$ cat src/rtl/stopwatch_pkg.sv
// Shared types and constants for the BCD stopwatch: digit type, control states, digit limits.
package stopwatch_pkg;

    localparam int unsigned DIGIT_W = 4;
    localparam int unsigned LIM_9   = 9;
    localparam int unsigned LIM_5   = 5;

    typedef logic [DIGIT_W-1:0] bcd_t;

    typedef enum logic [1:0] {
        IDLE  = 2'd0,
        RUN   = 2'd1,
        PAUSE = 2'd2
    } state_t;

    // Five fixed digits (s tens, s ones, ms x3) plus the minute digits
    function automatic int unsigned time_width(input int unsigned min_digits);
        return DIGIT_W * min_digits + 5 * DIGIT_W;
    endfunction

endpackage

$ cat src/rtl/bcd_digit_cnt.sv
// One BCD digit counting 0..LIMIT; carry fires when an increment wraps the digit.
module bcd_digit_cnt
    import stopwatch_pkg::*;
#(
    parameter int unsigned LIMIT = LIM_9
) (
    input  logic i_clk,
    input  logic i_rst_n,
    input  logic i_inc,
    input  logic i_clr,
    output bcd_t o_digit,
    output logic o_carry_c
);

    bcd_t r_digit;
    logic w_at_lim;

    assign w_at_lim = (r_digit == DIGIT_W'(LIMIT));

    always_ff @(posedge i_clk) begin
        if (!i_rst_n || i_clr) begin
            r_digit <= '0;
        end else if (i_inc) begin
            r_digit <= w_at_lim ? '0 : r_digit + DIGIT_W'(1);
        end
    end

    assign o_digit   = r_digit;
    assign o_carry_c = i_inc && w_at_lim;

endmodule

$ cat src/rtl/stopwatch_bcd_ctrl.sv
// Start/stop/clear stopwatch counting natively in BCD (min:s.ms) with sticky overflow.
// Lap capture is built only when STOPWATCH_LAP_EN is defined.
module stopwatch_bcd_ctrl
    import stopwatch_pkg::*;
#(
    parameter int unsigned CLK_DIV    = 1000,
    parameter int unsigned MIN_DIGITS = 2
) (
    input  logic                                i_clk,
    input  logic                                i_rst_n,
    input  logic                                i_start,
    input  logic                                i_stop,
    input  logic                                i_clear,
    input  logic                                i_lap,
    output logic [time_width(MIN_DIGITS)-1:0]   o_bcd_time,
    output logic                                o_running,
    output logic                                o_overflow,
    output logic [time_width(MIN_DIGITS)-1:0]   o_lap_bcd,
    output logic                                o_lap_valid
);

    localparam int unsigned TW      = time_width(MIN_DIGITS);
    localparam int unsigned ND      = 5 + MIN_DIGITS;
    localparam int unsigned PRESC_W = 16;

    state_t               r_state;
    state_t               w_state_nxt;
    logic                 r_running;
    logic                 r_overflow;
    logic [PRESC_W-1:0]   r_presc;
    logic                 w_tick;
    logic                 w_top_carry;
    logic [TW-1:0]        w_time;

    always_ff @(posedge i_clk) begin
        if (!i_rst_n) begin
            r_state   <= IDLE;
            r_running <= 1'b0;
        end else begin
            r_state   <= w_state_nxt;
            r_running <= (w_state_nxt == RUN);
        end
    end

    // Priority: clear > stop > start
    always_comb begin
        w_state_nxt = r_state;
        if (i_clear) begin
            w_state_nxt = IDLE;
        end else begin
            case (r_state)
                IDLE:    if (i_start) w_state_nxt = RUN;
                RUN:     if (i_stop)  w_state_nxt = PAUSE;
                PAUSE:   if (i_start) w_state_nxt = RUN;
                default: w_state_nxt = IDLE;
            endcase
        end
    end

    assign w_tick = (r_state == RUN) && (r_presc == PRESC_W'(CLK_DIV - 1));

    // Prescaler holds in PAUSE so the fractional millisecond survives a pause
    always_ff @(posedge i_clk) begin
        if (!i_rst_n || i_clear) begin
            r_presc <= '0;
        end else if (r_state == RUN) begin
            r_presc <= w_tick ? '0 : r_presc + PRESC_W'(1);
        end
    end

    // Digit 0 is ms ones; digit 4 (s tens) is the only one wrapping at 5
    for (genvar i = 0; i < ND; i++) begin : g_dig
        logic w_inc;
        logic w_carry;
        if (i == 0) begin : g_lsd
            assign w_inc = w_tick;
        end else begin : g_up
            assign w_inc = g_dig[i-1].w_carry;
        end
        bcd_digit_cnt #(
            .LIMIT ((i == 4) ? LIM_5 : LIM_9)
        ) u_cnt (
            .i_clk     (i_clk),
            .i_rst_n   (i_rst_n),
            .i_inc     (w_inc),
            .i_clr     (i_clear),
            .o_digit   (w_time[DIGIT_W*i +: DIGIT_W]),
            .o_carry_c (w_carry)
        );
    end

    assign w_top_carry = g_dig[ND-1].w_carry;

    always_ff @(posedge i_clk) begin
        if (!i_rst_n || i_clear) begin
            r_overflow <= 1'b0;
        end else if (w_top_carry) begin
            r_overflow <= 1'b1;
        end
    end

    assign o_bcd_time = w_time;
    assign o_running  = r_running;
    assign o_overflow = r_overflow;

`ifdef STOPWATCH_LAP_EN
    logic [TW-1:0] r_lap_bcd;
    logic          r_lap_valid;

    // Captures the digit registers before any coincident tick lands
    always_ff @(posedge i_clk) begin
        if (!i_rst_n || i_clear) begin
            r_lap_bcd   <= '0;
            r_lap_valid <= 1'b0;
        end else begin
            r_lap_valid <= 1'b0;
            if (i_lap && (r_state != IDLE)) begin
                r_lap_bcd   <= w_time;
                r_lap_valid <= 1'b1;
            end
        end
    end

    assign o_lap_bcd   = r_lap_bcd;
    assign o_lap_valid = r_lap_valid;
`else
    logic w_unused_lap;
    assign w_unused_lap = i_lap;
    assign o_lap_bcd    = '0;
    assign o_lap_valid  = 1'b0;
`endif

endmodule

$ cat config.mk
export PLATFORM = ihp-sg13g2
export DESIGN_NAME = stopwatch_bcd_ctrl
export DESIGN_NICKNAME = d
export VERILOG_FILES = /design/src/rtl/stopwatch_pkg.sv /design/src/rtl/bcd_digit_cnt.sv /design/src/rtl/stopwatch_bcd_ctrl.sv
export SDC_FILE = /design/constraint.sdc
export NUM_CORES = 1
export LEC_CHECK = 0
export BUFFER_PORTS_ARGS = -buffer_cell sg13g2_buf_2
export CORE_MARGIN = 25
export CORE_UTILIZATION = 53
export CTS_CLUSTER_SIZE = 8
export DETAILED_ROUTE_END_ITERATION = 12
export HOLD_SLACK_MARGIN = 0.03
export PLACE_DENSITY = 0.83
export SLEW_MARGIN = 20
export SYNTH_ARGS = -nofsm -noshare
export SYNTH_HDL_FRONTEND = slang
export SYNTH_SLANG_ARGS = --single-unit
export TNS_END_PERCENT = 5
$ cat constraint.sdc
create_clock -name i_clk -period 1.97 [get_ports i_clk]
set_input_delay 0.394 -clock i_clk [delete_from_list [all_inputs] [get_ports i_clk]]
set_output_delay 0.394 -clock i_clk [all_outputs]
set_load 0.02 [all_outputs]
==> impl_metrics.csv, run 1 <==
group,metric,value,unit
run_status,status,"finished, final reports clean",
route,viasPerCell,5.25,
clock_network,cts_setup_buffers,0,
die,tapcell.inserted,0,
die,ios,65,
worst_setup_path,rrSetupSlack,330,ps
sta,finalHoldViolCount,0,
worst_hold_path,hold_start,"o_overflow",
global_routing,antenna_found_initial,0,
worst_setup_path,path_class,"reg -> reg",
die,initial_utilization,55.8,%
global_routing,grt_first_pass_wirelength,13400,um
final_layout,fillers,452,
placement,dp.cells,388,
route,wire_per_inst,21.3,um
sta,rsz0062_at_grt,"false",
final_layout,n_antenna_cell,0,
pwr,powerDensity,311,nW/um2
final_layout,fin_nets,405,
clock_network,ctsHtreeMaxLevel,3,
route,drt-initial-drc-count,172,
route,ant_nets,0,
flow_run,maxCapViolations,0,
yosys,yosysUniqueCellTypes,30,
die,dieArea,21000,um2
sta,maxSlewHeadroom,89.4,%
die,coreArea,8530,um2
sta,worst_pin_slew,266,ps
die,die_w,145,um
yosys,netlist_instances,306,
worst_setup_path,cp.arrival,1740,ps
final_layout,areaGrowthSynthToFinish,16.3,%
worst_setup_path,crit_required,2070,ps
clock_network,cts-root-buf,"buf_4",
worst_hold_path,min_to,"o_overflow",
clock_network,cts_tree,"done",
placement,io_buffers,34,
worst_setup_path,crit_path_end_kind,"register",
pwr,p_leak,204,nW
global_routing,overflow,0,
clock_network,clockBufferDepth,2,
global_routing,grt_pass1_vias,2125,
yosys,ys_seq_area_share,48.4,%
global_routing,grt_max_degree,9,
die,row_count,24,
sta,setup_viol,0,
route,firstDrtPassIters,5,
clock_network,clkSinkCount,47,
yosys,syn-cell-area,4760,um2
clock_network,clk_latency,230,ps
sta,max_freq,0.608,GHz
clock_network,hold_buffers,0,
worst_setup_path,reg2reg_to,"g_dig[4].u_cnt.o_digit[3]",
route,drc,0,
die,die_y,145,um
sta,report.final.slew_viol_count,0,
worst_setup_path,start_kind,"register",
sta,fin_crit_sh,83.4,%
global_routing,grt_usage,5.53,%
clock_network,clkTransAtPathRegs,50,ps
yosys,ys_warn_count,1,
sta,tns,0,ps
final_layout,fin_cells,398,
pwr,ir_worst_vdd,4660,uV
sta,fin_worst_skew,3.75,ps
worst_setup_path,cp_max_fo,7,
yosys,synth_seq_cells,47,
sta,whs,319,ps
placement,gp_congestion,0.517,
route,wirelength,8500,um
placement,post-dp-hpwl,6830,um
sta,layout_setup_ws,326,ps
worst_setup_path,r2r_cells,6,
worst_hold_path,hold_path_class,"reg -> reg",
yosys,syn_area_per_cell,15.6,um2
sta,drv_fanout,0,
placement,dp_slack,358,ps
final_layout,drive_gt1_share,11.8,%
worst_setup_path,reg2reg_from,"r_presc[0]",
pwr,total_power,0.00172,W
sta,min_period,1640,ps
route,vias,2090,
clock_network,post_cts_resized,0,
worst_hold_path,hold_path_depth,2,
clock_network,numCtsBuffers,9,
-- report_power, final --
part	internal [W]	switching (W)
clock network	0.000170	0.000206
registers	0.00129	0.000000967
logic	0.00000726	0.0000497
total	0.00146	0.000257
-- per-stage QoR --
| step | cell area [um2] | util [%] |
|---|---|---|
| after detailed placement | 5400 | 63.3 |
| after floorplan | 5300 | - |
| after global placement | 5400 | 63.3 |
| after CTS | 5540 | 64.9 |
| after global routing | 5540 | 64.9 |
| final | 5540 | 64.9 |
-- worst max-delay path, cell delays in order (launching register included) --
cell and delay [ps]:
dfrbpq_1 220, nand3_1 210, nor4_2 300, and3_1 270, nand3_1 250, or3_1 200, a21oi_1 70
-- placed cells by master, fill, tap and decap left out, types with 3 or more instances in the layout --
cell type / instances
nand2_1: 21
tielo: 29
nor4_1: 6
buf_1: 11
buf_2: 35
xnor2_1: 11
xor2_1: 17
nand2b_1: 6
and4_1: 4
nand4_1: 8
buf_4: 9
nor2_1: 34
or3_1: 6
dfrbpq_1: 47
nand3b_1: 4
tiehi: 47
nor2b_1: 12
nand3_1: 17
and2_1: 5
a21oi_1: 19
nor3_1: 9
o21ai_1: 13
inv_1: 15
mux2_1: 3
-- worst max path at each step --
| stage | slack, ps | from | to |
|---|---|---|---|
| 6_report | 330 | r_presc[0] | g_dig[4].u_cnt.o_digit[3] |
| 4_1_cts | 330 | r_presc[0] | g_dig[4].u_cnt.o_digit[1] |
| 3_3_place_gp | 410 | r_presc[0] | g_dig[4].u_cnt.o_digit[3] |
| 5_1_grt | 170 | r_presc[0] | g_dig[4].u_cnt.o_digit[1] |
| 3_5_place_dp | 360 | r_presc[0] | g_dig[4].u_cnt.o_digit[1] |
| 2_1_floorplan | 570 | o_running | g_dig[4].u_cnt.o_digit[3] |
-- state kept, by name, indices dropped and copies added, names as in the netlist --
register	cells
r_state	1
g_dig.u_cnt.o_digit	28
r_presc	16
o_running	1
o_overflow	1
-- cells by family after synthesis --
family | share of synthesized area [%]
and+or+nand+nor | 27.3
xor gates and xnor gates | 8.54
DFF | 48.4
other | 0.305
muxes | 1.14
AOI/OAI and AO/OA | 6.55
buffers and inverters | 7.81
-- Yosys cell counts --
library cell   n  share of area, %
o21ai_1       13               2.5
a21oi_1       19               3.6
nor3_1         9               1.7
or4_1          2              0.61
mux2_1         3               1.1
or3_1          6               1.6
dfrbpq_1      47                48
and2_1         5              0.95
a22oi_1        2              0.46
buf_8          1              0.50
xor2_1        17               5.2
nor2_1        34               5.2
nand3_1       17               3.2
nand4_1        8               1.8
nor4_1         6               1.4
nand2b_1       6               1.1
buf_2          2              0.38
and4_1         4               1.2
inv_1         14               1.6
nand3b_1       4               1.1
tiehi          1              0.15
xnor2_1       11               3.4
nand2_1       21               3.2
buf_1         35               5.3
tielo          1              0.15
or2_1          1              0.19
nor2b_1       12               2.3
and3_1         2              0.53
nor4_2         2              0.91
nor2_2         1              0.23
-- per-layer routing --
metal / global-route usage (%) / vias up / wire length (um) / share of wire, %
Metal5: 0 / - / 0 / 0
Metal3: 8.12 / 27 / 3640 / 43
Metal4: 0.0428 / 0 / 124 / 1.5
Metal1: - / 1145 / - / -
Metal2: 14.7 / 918 / 4740 / 56
-- layout make-up --
| cell class | instances | area, um2 | area share, % |
|---|---|---|---|
| Clock buffer | 9 | 131 | 2.36 |
| Timing Repair Buffer | 46 | 397 | 7.18 |
| Sequential cell | 47 | 2300 | 41.6 |
| Clock inverter | 1 | 5.44 | 0.0983 |
| Multi-Input combinational cell | 205 | 2070 | 37.4 |
| Tie cell | 76 | 552 | 9.96 |
| Inverter | 14 | 76.2 | 1.38 |
Power figures use the tool's default switching activity.
==> inputs of run 2 (changes only) <==
- clock period: 1.97 -> 1.65 ns (I/O delays scaled with it)
==> run 2 against run 1 <==
Non-clock buffer count increased by 6. Sequential power increased by 19%. Utilization increased by 0.51 points. Clock skew about the same. Largest power group unchanged.
==> impl_metrics.csv, run 2 (synthesis results as in run 1) <==
group,metric,value,unit
run_status,status,"finished, final reports clean",
final_layout,largest_register_ffs,28,
die,ios,65,
global_routing,grt_pass1_vias,2176,
sta,drv_fanout,0,
sta,finalHoldViolCount,0,
worst_setup_path,reg2reg_from,"r_presc[8]",
die,row_count,24,
flow_run,maxCapViolations,0,
die,coreArea,8530,um2
final_layout,final_area,5580,um2
clock_network,cts-root-buf,"buf_4",
sta,fin_crit_sh,91.1,%
route,drc,0,
route,vias,2097,
clock_network,ctsHtreeMaxLevel,3,
clock_network,clkTransAtPathRegs,40,ps
worst_setup_path,rrSetupSlack,150,ps
final_layout,drive_gt1_share,11.6,%
final_layout,final_cell_mix,"dfrbpq_1 (47), tiehi (47), buf_2 (35)",
final_layout,fin_nets,411,
sta,min_period,1500,ps
sta,tns,0,ps
final_layout,n_antenna_cell,0,
sta,max_freq,0.665,GHz
final_layout,final_util,65.4,%
worst_setup_path,cp_max_fo,6,
worst_setup_path,crit_path_end_kind,"register",
route,drt-initial-drc-count,125,
worst_hold_path,hold_path_depth,2,
clock_network,cts_tree,"done",
clock_network,clockBufferDepth,2,
clock_network,post_cts_resized,0,
pwr,ir_worst_vdd,6190,uV
route,wirelength,8280,um
clock_network,numCtsBuffers,9,
worst_setup_path,r2r_cells,6,
global_routing,grt_first_pass_wirelength,13200,um
sta,worst_pin_slew,288,ps
worst_setup_path,path_cells,"nand4_1 > nor4_2 > and3_1 > nand3_1 > or3_1 > a21oi_1",
sta,fin_worst_skew,3.97,ps
die,die_y,145,um
pwr,powerDensity,366,nW/um2
clock_network,clkSinkCount,47,
global_routing,grt_usage,5.49,%
die,die_w,145,um
die,initial_utilization,55.8,%
sta,report.final.slew_viol_count,0,
worst_setup_path,cp.arrival,1610,ps
clock_network,cts_setup_buffers,0,
route,ant_nets,0,
placement,io_buffers,34,
route,wl_metal4,172,um
worst_hold_path,hold_start,"o_overflow",
worst_setup_path,start_kind,"register",
worst_setup_path,crit_required,1750,ps
global_routing,grt_max_degree,9,
clock_network,clk_latency,230,ps
pwr,p_leak,199,nW
worst_setup_path,worst_path_max_delay_cell,"nor4_2",
pwr,total_power,0.00204,W
die,dieArea,21000,um2
worst_hold_path,min_to,"o_overflow",
clock_network,hold_buffers,0,
placement,post-dp-hpwl,6780,um
route,firstDrtPassIters,4,
placement,placed_area,5440,um2
sta,maxSlewHeadroom,88.5,%
route,dr_wl_metal3,3710,um
global_routing,antenna_found_initial,0,
final_layout,areaGrowthSynthToFinish,17.2,%
route,wire_per_inst,20.5,um
sta,rsz0062_at_grt,"false",
worst_setup_path,slowest_delay,270,ps
worst_setup_path,path_class,"reg -> reg",
route,viasPerCell,5.19,
die,tapcell.inserted,0,
placement,gp_congestion,0.517,
route,wl_metal2,4390,um
sta,layout_setup_ws,147,ps
worst_setup_path,reg2reg_to,"g_dig[4].u_cnt.o_digit[3]",
placement,dp_slack,183,ps
worst_hold_path,hold_path_class,"reg -> reg",
sta,setup_viol,0,
global_routing,overflow,0,
==> run 2: cell types whose count changed in the layout (fill, tap and decap cells not counted) <==
cell	change
buf_1	+6
==> run 2: critical path: cells and delay by family, from the launching register on <==
kind	cells	cell delay (ps)
compound gates	1	70
flops	1	220
simple gates	5	1100
==> run 2: metrics by stage <==
step,hold WS (ps),cells
after global placement,281,394
after floorplan,291,380
after global routing,311,404
after detailed placement,286,394
after CTS,299,404
final,294,404
==> run 2: per-layer routing <==
metal / vias to the layer above / share of wire [%] / track usage (%)
Metal1: 1157 / - / -
Metal2: 899 / 53 / 13.4
Metal3: 41 / 45 / 9.00
Metal4: 0 / 2.1 / 0.0642
Metal5: - / 0 / 0
==> run 2: how the worst max path moves through the flow <==
stage                              startpoint                         to  slack, ps  cells past startpoint
detailed placement                r_presc[12]  g_dig[4].u_cnt.o_digit[0]        180                      7
global route                       r_presc[0]  g_dig[2].u_cnt.o_digit[1]         20                      7
floorplan                           o_running  g_dig[4].u_cnt.o_digit[3]        250                      7
finish                             r_presc[8]  g_dig[4].u_cnt.o_digit[3]        150                      6
CTS                               r_presc[12]  g_dig[4].u_cnt.o_digit[0]        160                      7
global placement    g_dig[0].u_cnt.o_digit[3]  g_dig[4].u_cnt.o_digit[3]        230                      6
==> run 2: final cells by class <==
class	instances	area (um2)
tie	76	552
clock buffer	9	131
timing repair buffer	52	441
multi-input combinational	205	2070
clock inverter	1	5.44
inverter	14	76.2
sequential	47	2300
fill	450	2960
==> run 2: power by group <==
group,internal (W),total [W],switching [W]
registers,0.00154,0.00154,0.00000117
clock network,0.000202,0.000433,0.000231
logic,0.00000871,0.0000679,0.0000591
==> inputs of run 3 (changes only) <==
- CORE_ASPECT_RATIO: not set -> 1.75
==> run 3 against run 2 <==
Clock skew about the same. Register-to-register slack better by 30 ps. Flip-flop and latch count unchanged. Critical path type unchanged. Total power up 0.44%. Combinational power up 0.6%. Setup slack better by 29 ps. Hold slack better by 4.9 ps. Non-clock buffer count up 5. Wire length up 2.1%. Critical path depth unchanged.
==> impl_metrics.csv, run 3 (synthesis results as in run 1) <==
group,metric,value,unit
run_status,status,"finished, final reports clean",
placement,post-dp-hpwl,6870,um
sta,max_freq,0.678,GHz
sta,rsz0062_at_grt,"false",
final_layout,drive_gt1_share,11.2,%
sta,fin_crit_sh,89.3,%
die,die_y,175,um
clock_network,numCtsBuffers,9,
placement,placed_area,5480,um2
sta,setup_viol,0,
sta,worst_pin_slew,267,ps
final_layout,n_antenna_cell,0,
worst_setup_path,crit_path_end_kind,"register",
pwr,p_leak,202,nW
clock_network,post_cts_resized,0,
global_routing,grt_use_metal4,0,%
global_routing,grt_max_degree,9,
worst_hold_path,hold_path_class,"in -> reg",
global_routing,antenna_found_initial,0,
clock_network,cts_setup_buffers,0,
global_routing,overflow,0,
die,ios,65,
route,firstDrtPassIters,4,
route,vias,2117,
clock_network,cts-root-buf,"buf_4",
worst_setup_path,path_class,"reg -> reg",
die,tapcell.inserted,0,
sta,tns,0,ps
sta,report.final.slew_viol_count,0,
global_routing,grt_usage,5.74,%
worst_hold_path,min_to,"o_running",
worst_setup_path,rrSetupSlack,180,ps
worst_hold_path,hold_start,"i_start",
worst_setup_path,crit_required,1750,ps
worst_setup_path,reg2reg_from,"g_dig[0].u_cnt.o_digit[3]",
final_layout,final_cell_mix,"dfrbpq_1 (47), tiehi (47), nor2_1 (34), buf_2 (34), tielo (29)",
worst_setup_path,cp_max_fo,4,
sta,maxSlewHeadroom,89.4,%
die,initial_utilization,55.4,%
placement,gp_congestion,0.506,
route,wire_per_inst,20.7,um
worst_setup_path,cp.arrival,1570,ps
global_routing,gr-max-usage-layer,"Metal2",
worst_setup_path,reg2reg_to,"g_dig[6].u_cnt.o_digit[3]",
final_layout,final_util,65.3,%
clock_network,clkSinkCount,47,
flow_run,maxCapViolations,0,
global_routing,grt_pass1_vias,2057,
clock_network,clk_latency,230,ps
route,viasPerCell,5.18,
final_layout,largest_register_ffs,28,
route,drt-initial-drc-count,146,
sta,finalHoldViolCount,0,
die,die_w,122,um
final_layout,areaGrowthSynthToFinish,17.9,%
global_routing,use_metal3,7.76,%
clock_network,ctsHtreeMaxLevel,3,
route,drc,0,
sta,fin_worst_skew,4.31,ps
final_layout,regArea,2300,um2
clock_network,hold_buffers,0,
placement,io_buffers,34,
pwr,ir_worst_vdd,2960,uV
worst_hold_path,hold_path_depth,3,
worst_setup_path,start_kind,"register",
final_layout,multi_input_area,2070,um2
final_layout,final_area,5610,um2
sta,min_period,1470,ps
die,coreArea,8590,um2
die,dieArea,21300,um2
route,ant_nets,0,
clock_network,clockBufferDepth,2,
clock_network,cts_tree,"done",
worst_setup_path,r2r_cells,6,
die,row_count,32,
clock_network,clkTransAtPathRegs,50,ps
final_layout,fin_nets,416,
final_layout,fillers,464,
route,wirelength,8460,um
sta,drv_fanout,0,
pwr,powerDensity,365,nW/um2
global_routing,grt_first_pass_wirelength,13500,um
global_routing,metal2_usage,16.0,%
==> run 3: changes by cell type in the layout (fill, tap and decap cells not counted), sizes merged <==
| cell | change |
|---|---|
| buf | +5 |
==> run 3: layer usage <==
metal | wire [um] | vias to the layer above
Metal1 | - | 1175
Metal2 | 5100 | 910
Metal3 | 3240 | 32
Metal4 | 110 | 0
Metal5 | 0 | -
==> run 3: stage by stage <==
| step | setup WS [ps] | total power (W) | hold slack [ps] | cells |
|---|---|---|---|---|
| finish | 176 | 0.00205 | 299 | 409 |
| CTS | 186 | 0.00206 | 291 | 409 |
| global route | 60.7 | 0.00211 | 282 | 409 |
| detailed placement | 206 | 0.00162 | 297 | 399 |
| global placement | 200 | 0.00162 | 283 | 399 |
| floorplan | 247 | 0.00162 | 291 | 380 |
==> run 3: critical path, stage by stage, from the launching register on <==
cell and delay, ps:
dfrbpq_1 210, nor2b_1 130, nand4_1 270, nor4_1 190, and4_1 270, mux2_1 190, a21oi_1 80
==> run 3: worst max-delay path by stage <==
stage / slack [ps] / to / depth (start not counted) / from
2_1_floorplan: 250 / g_dig[4].u_cnt.o_digit[3] / 7 / o_running
3_3_place_gp: 200 / g_dig[6].u_cnt.o_digit[3] / 6 / g_dig[0].u_cnt.o_digit[3]
3_5_place_dp: 210 / g_dig[6].u_cnt.o_digit[3] / 6 / g_dig[0].u_cnt.o_digit[3]
4_1_cts: 190 / g_dig[6].u_cnt.o_digit[3] / 6 / g_dig[0].u_cnt.o_digit[3]
5_1_grt: 60 / o_overflow / 6 / g_dig[0].u_cnt.o_digit[3]
6_report: 180 / g_dig[6].u_cnt.o_digit[3] / 6 / g_dig[0].u_cnt.o_digit[3]
==> run 3: where the power goes <==
part           internal (W)  switching [W]
sequential          0.00154     0.00000118
combinational    0.00000871      0.0000596
clock              0.000202       0.000240
total               0.00175       0.000301
==> run 3: cell type report <==
| cell class | instances | area share (%) |
|---|---|---|
| clock inverters | 1 | 0.0970 |
| repair buffers | 57 | 8.47 |
| flip-flops and latches | 47 | 41.0 |
| clock buffers | 9 | 2.33 |
| inverters | 14 | 1.36 |
| tie cells | 76 | 9.83 |
| multi-input cells | 205 | 36.9 |
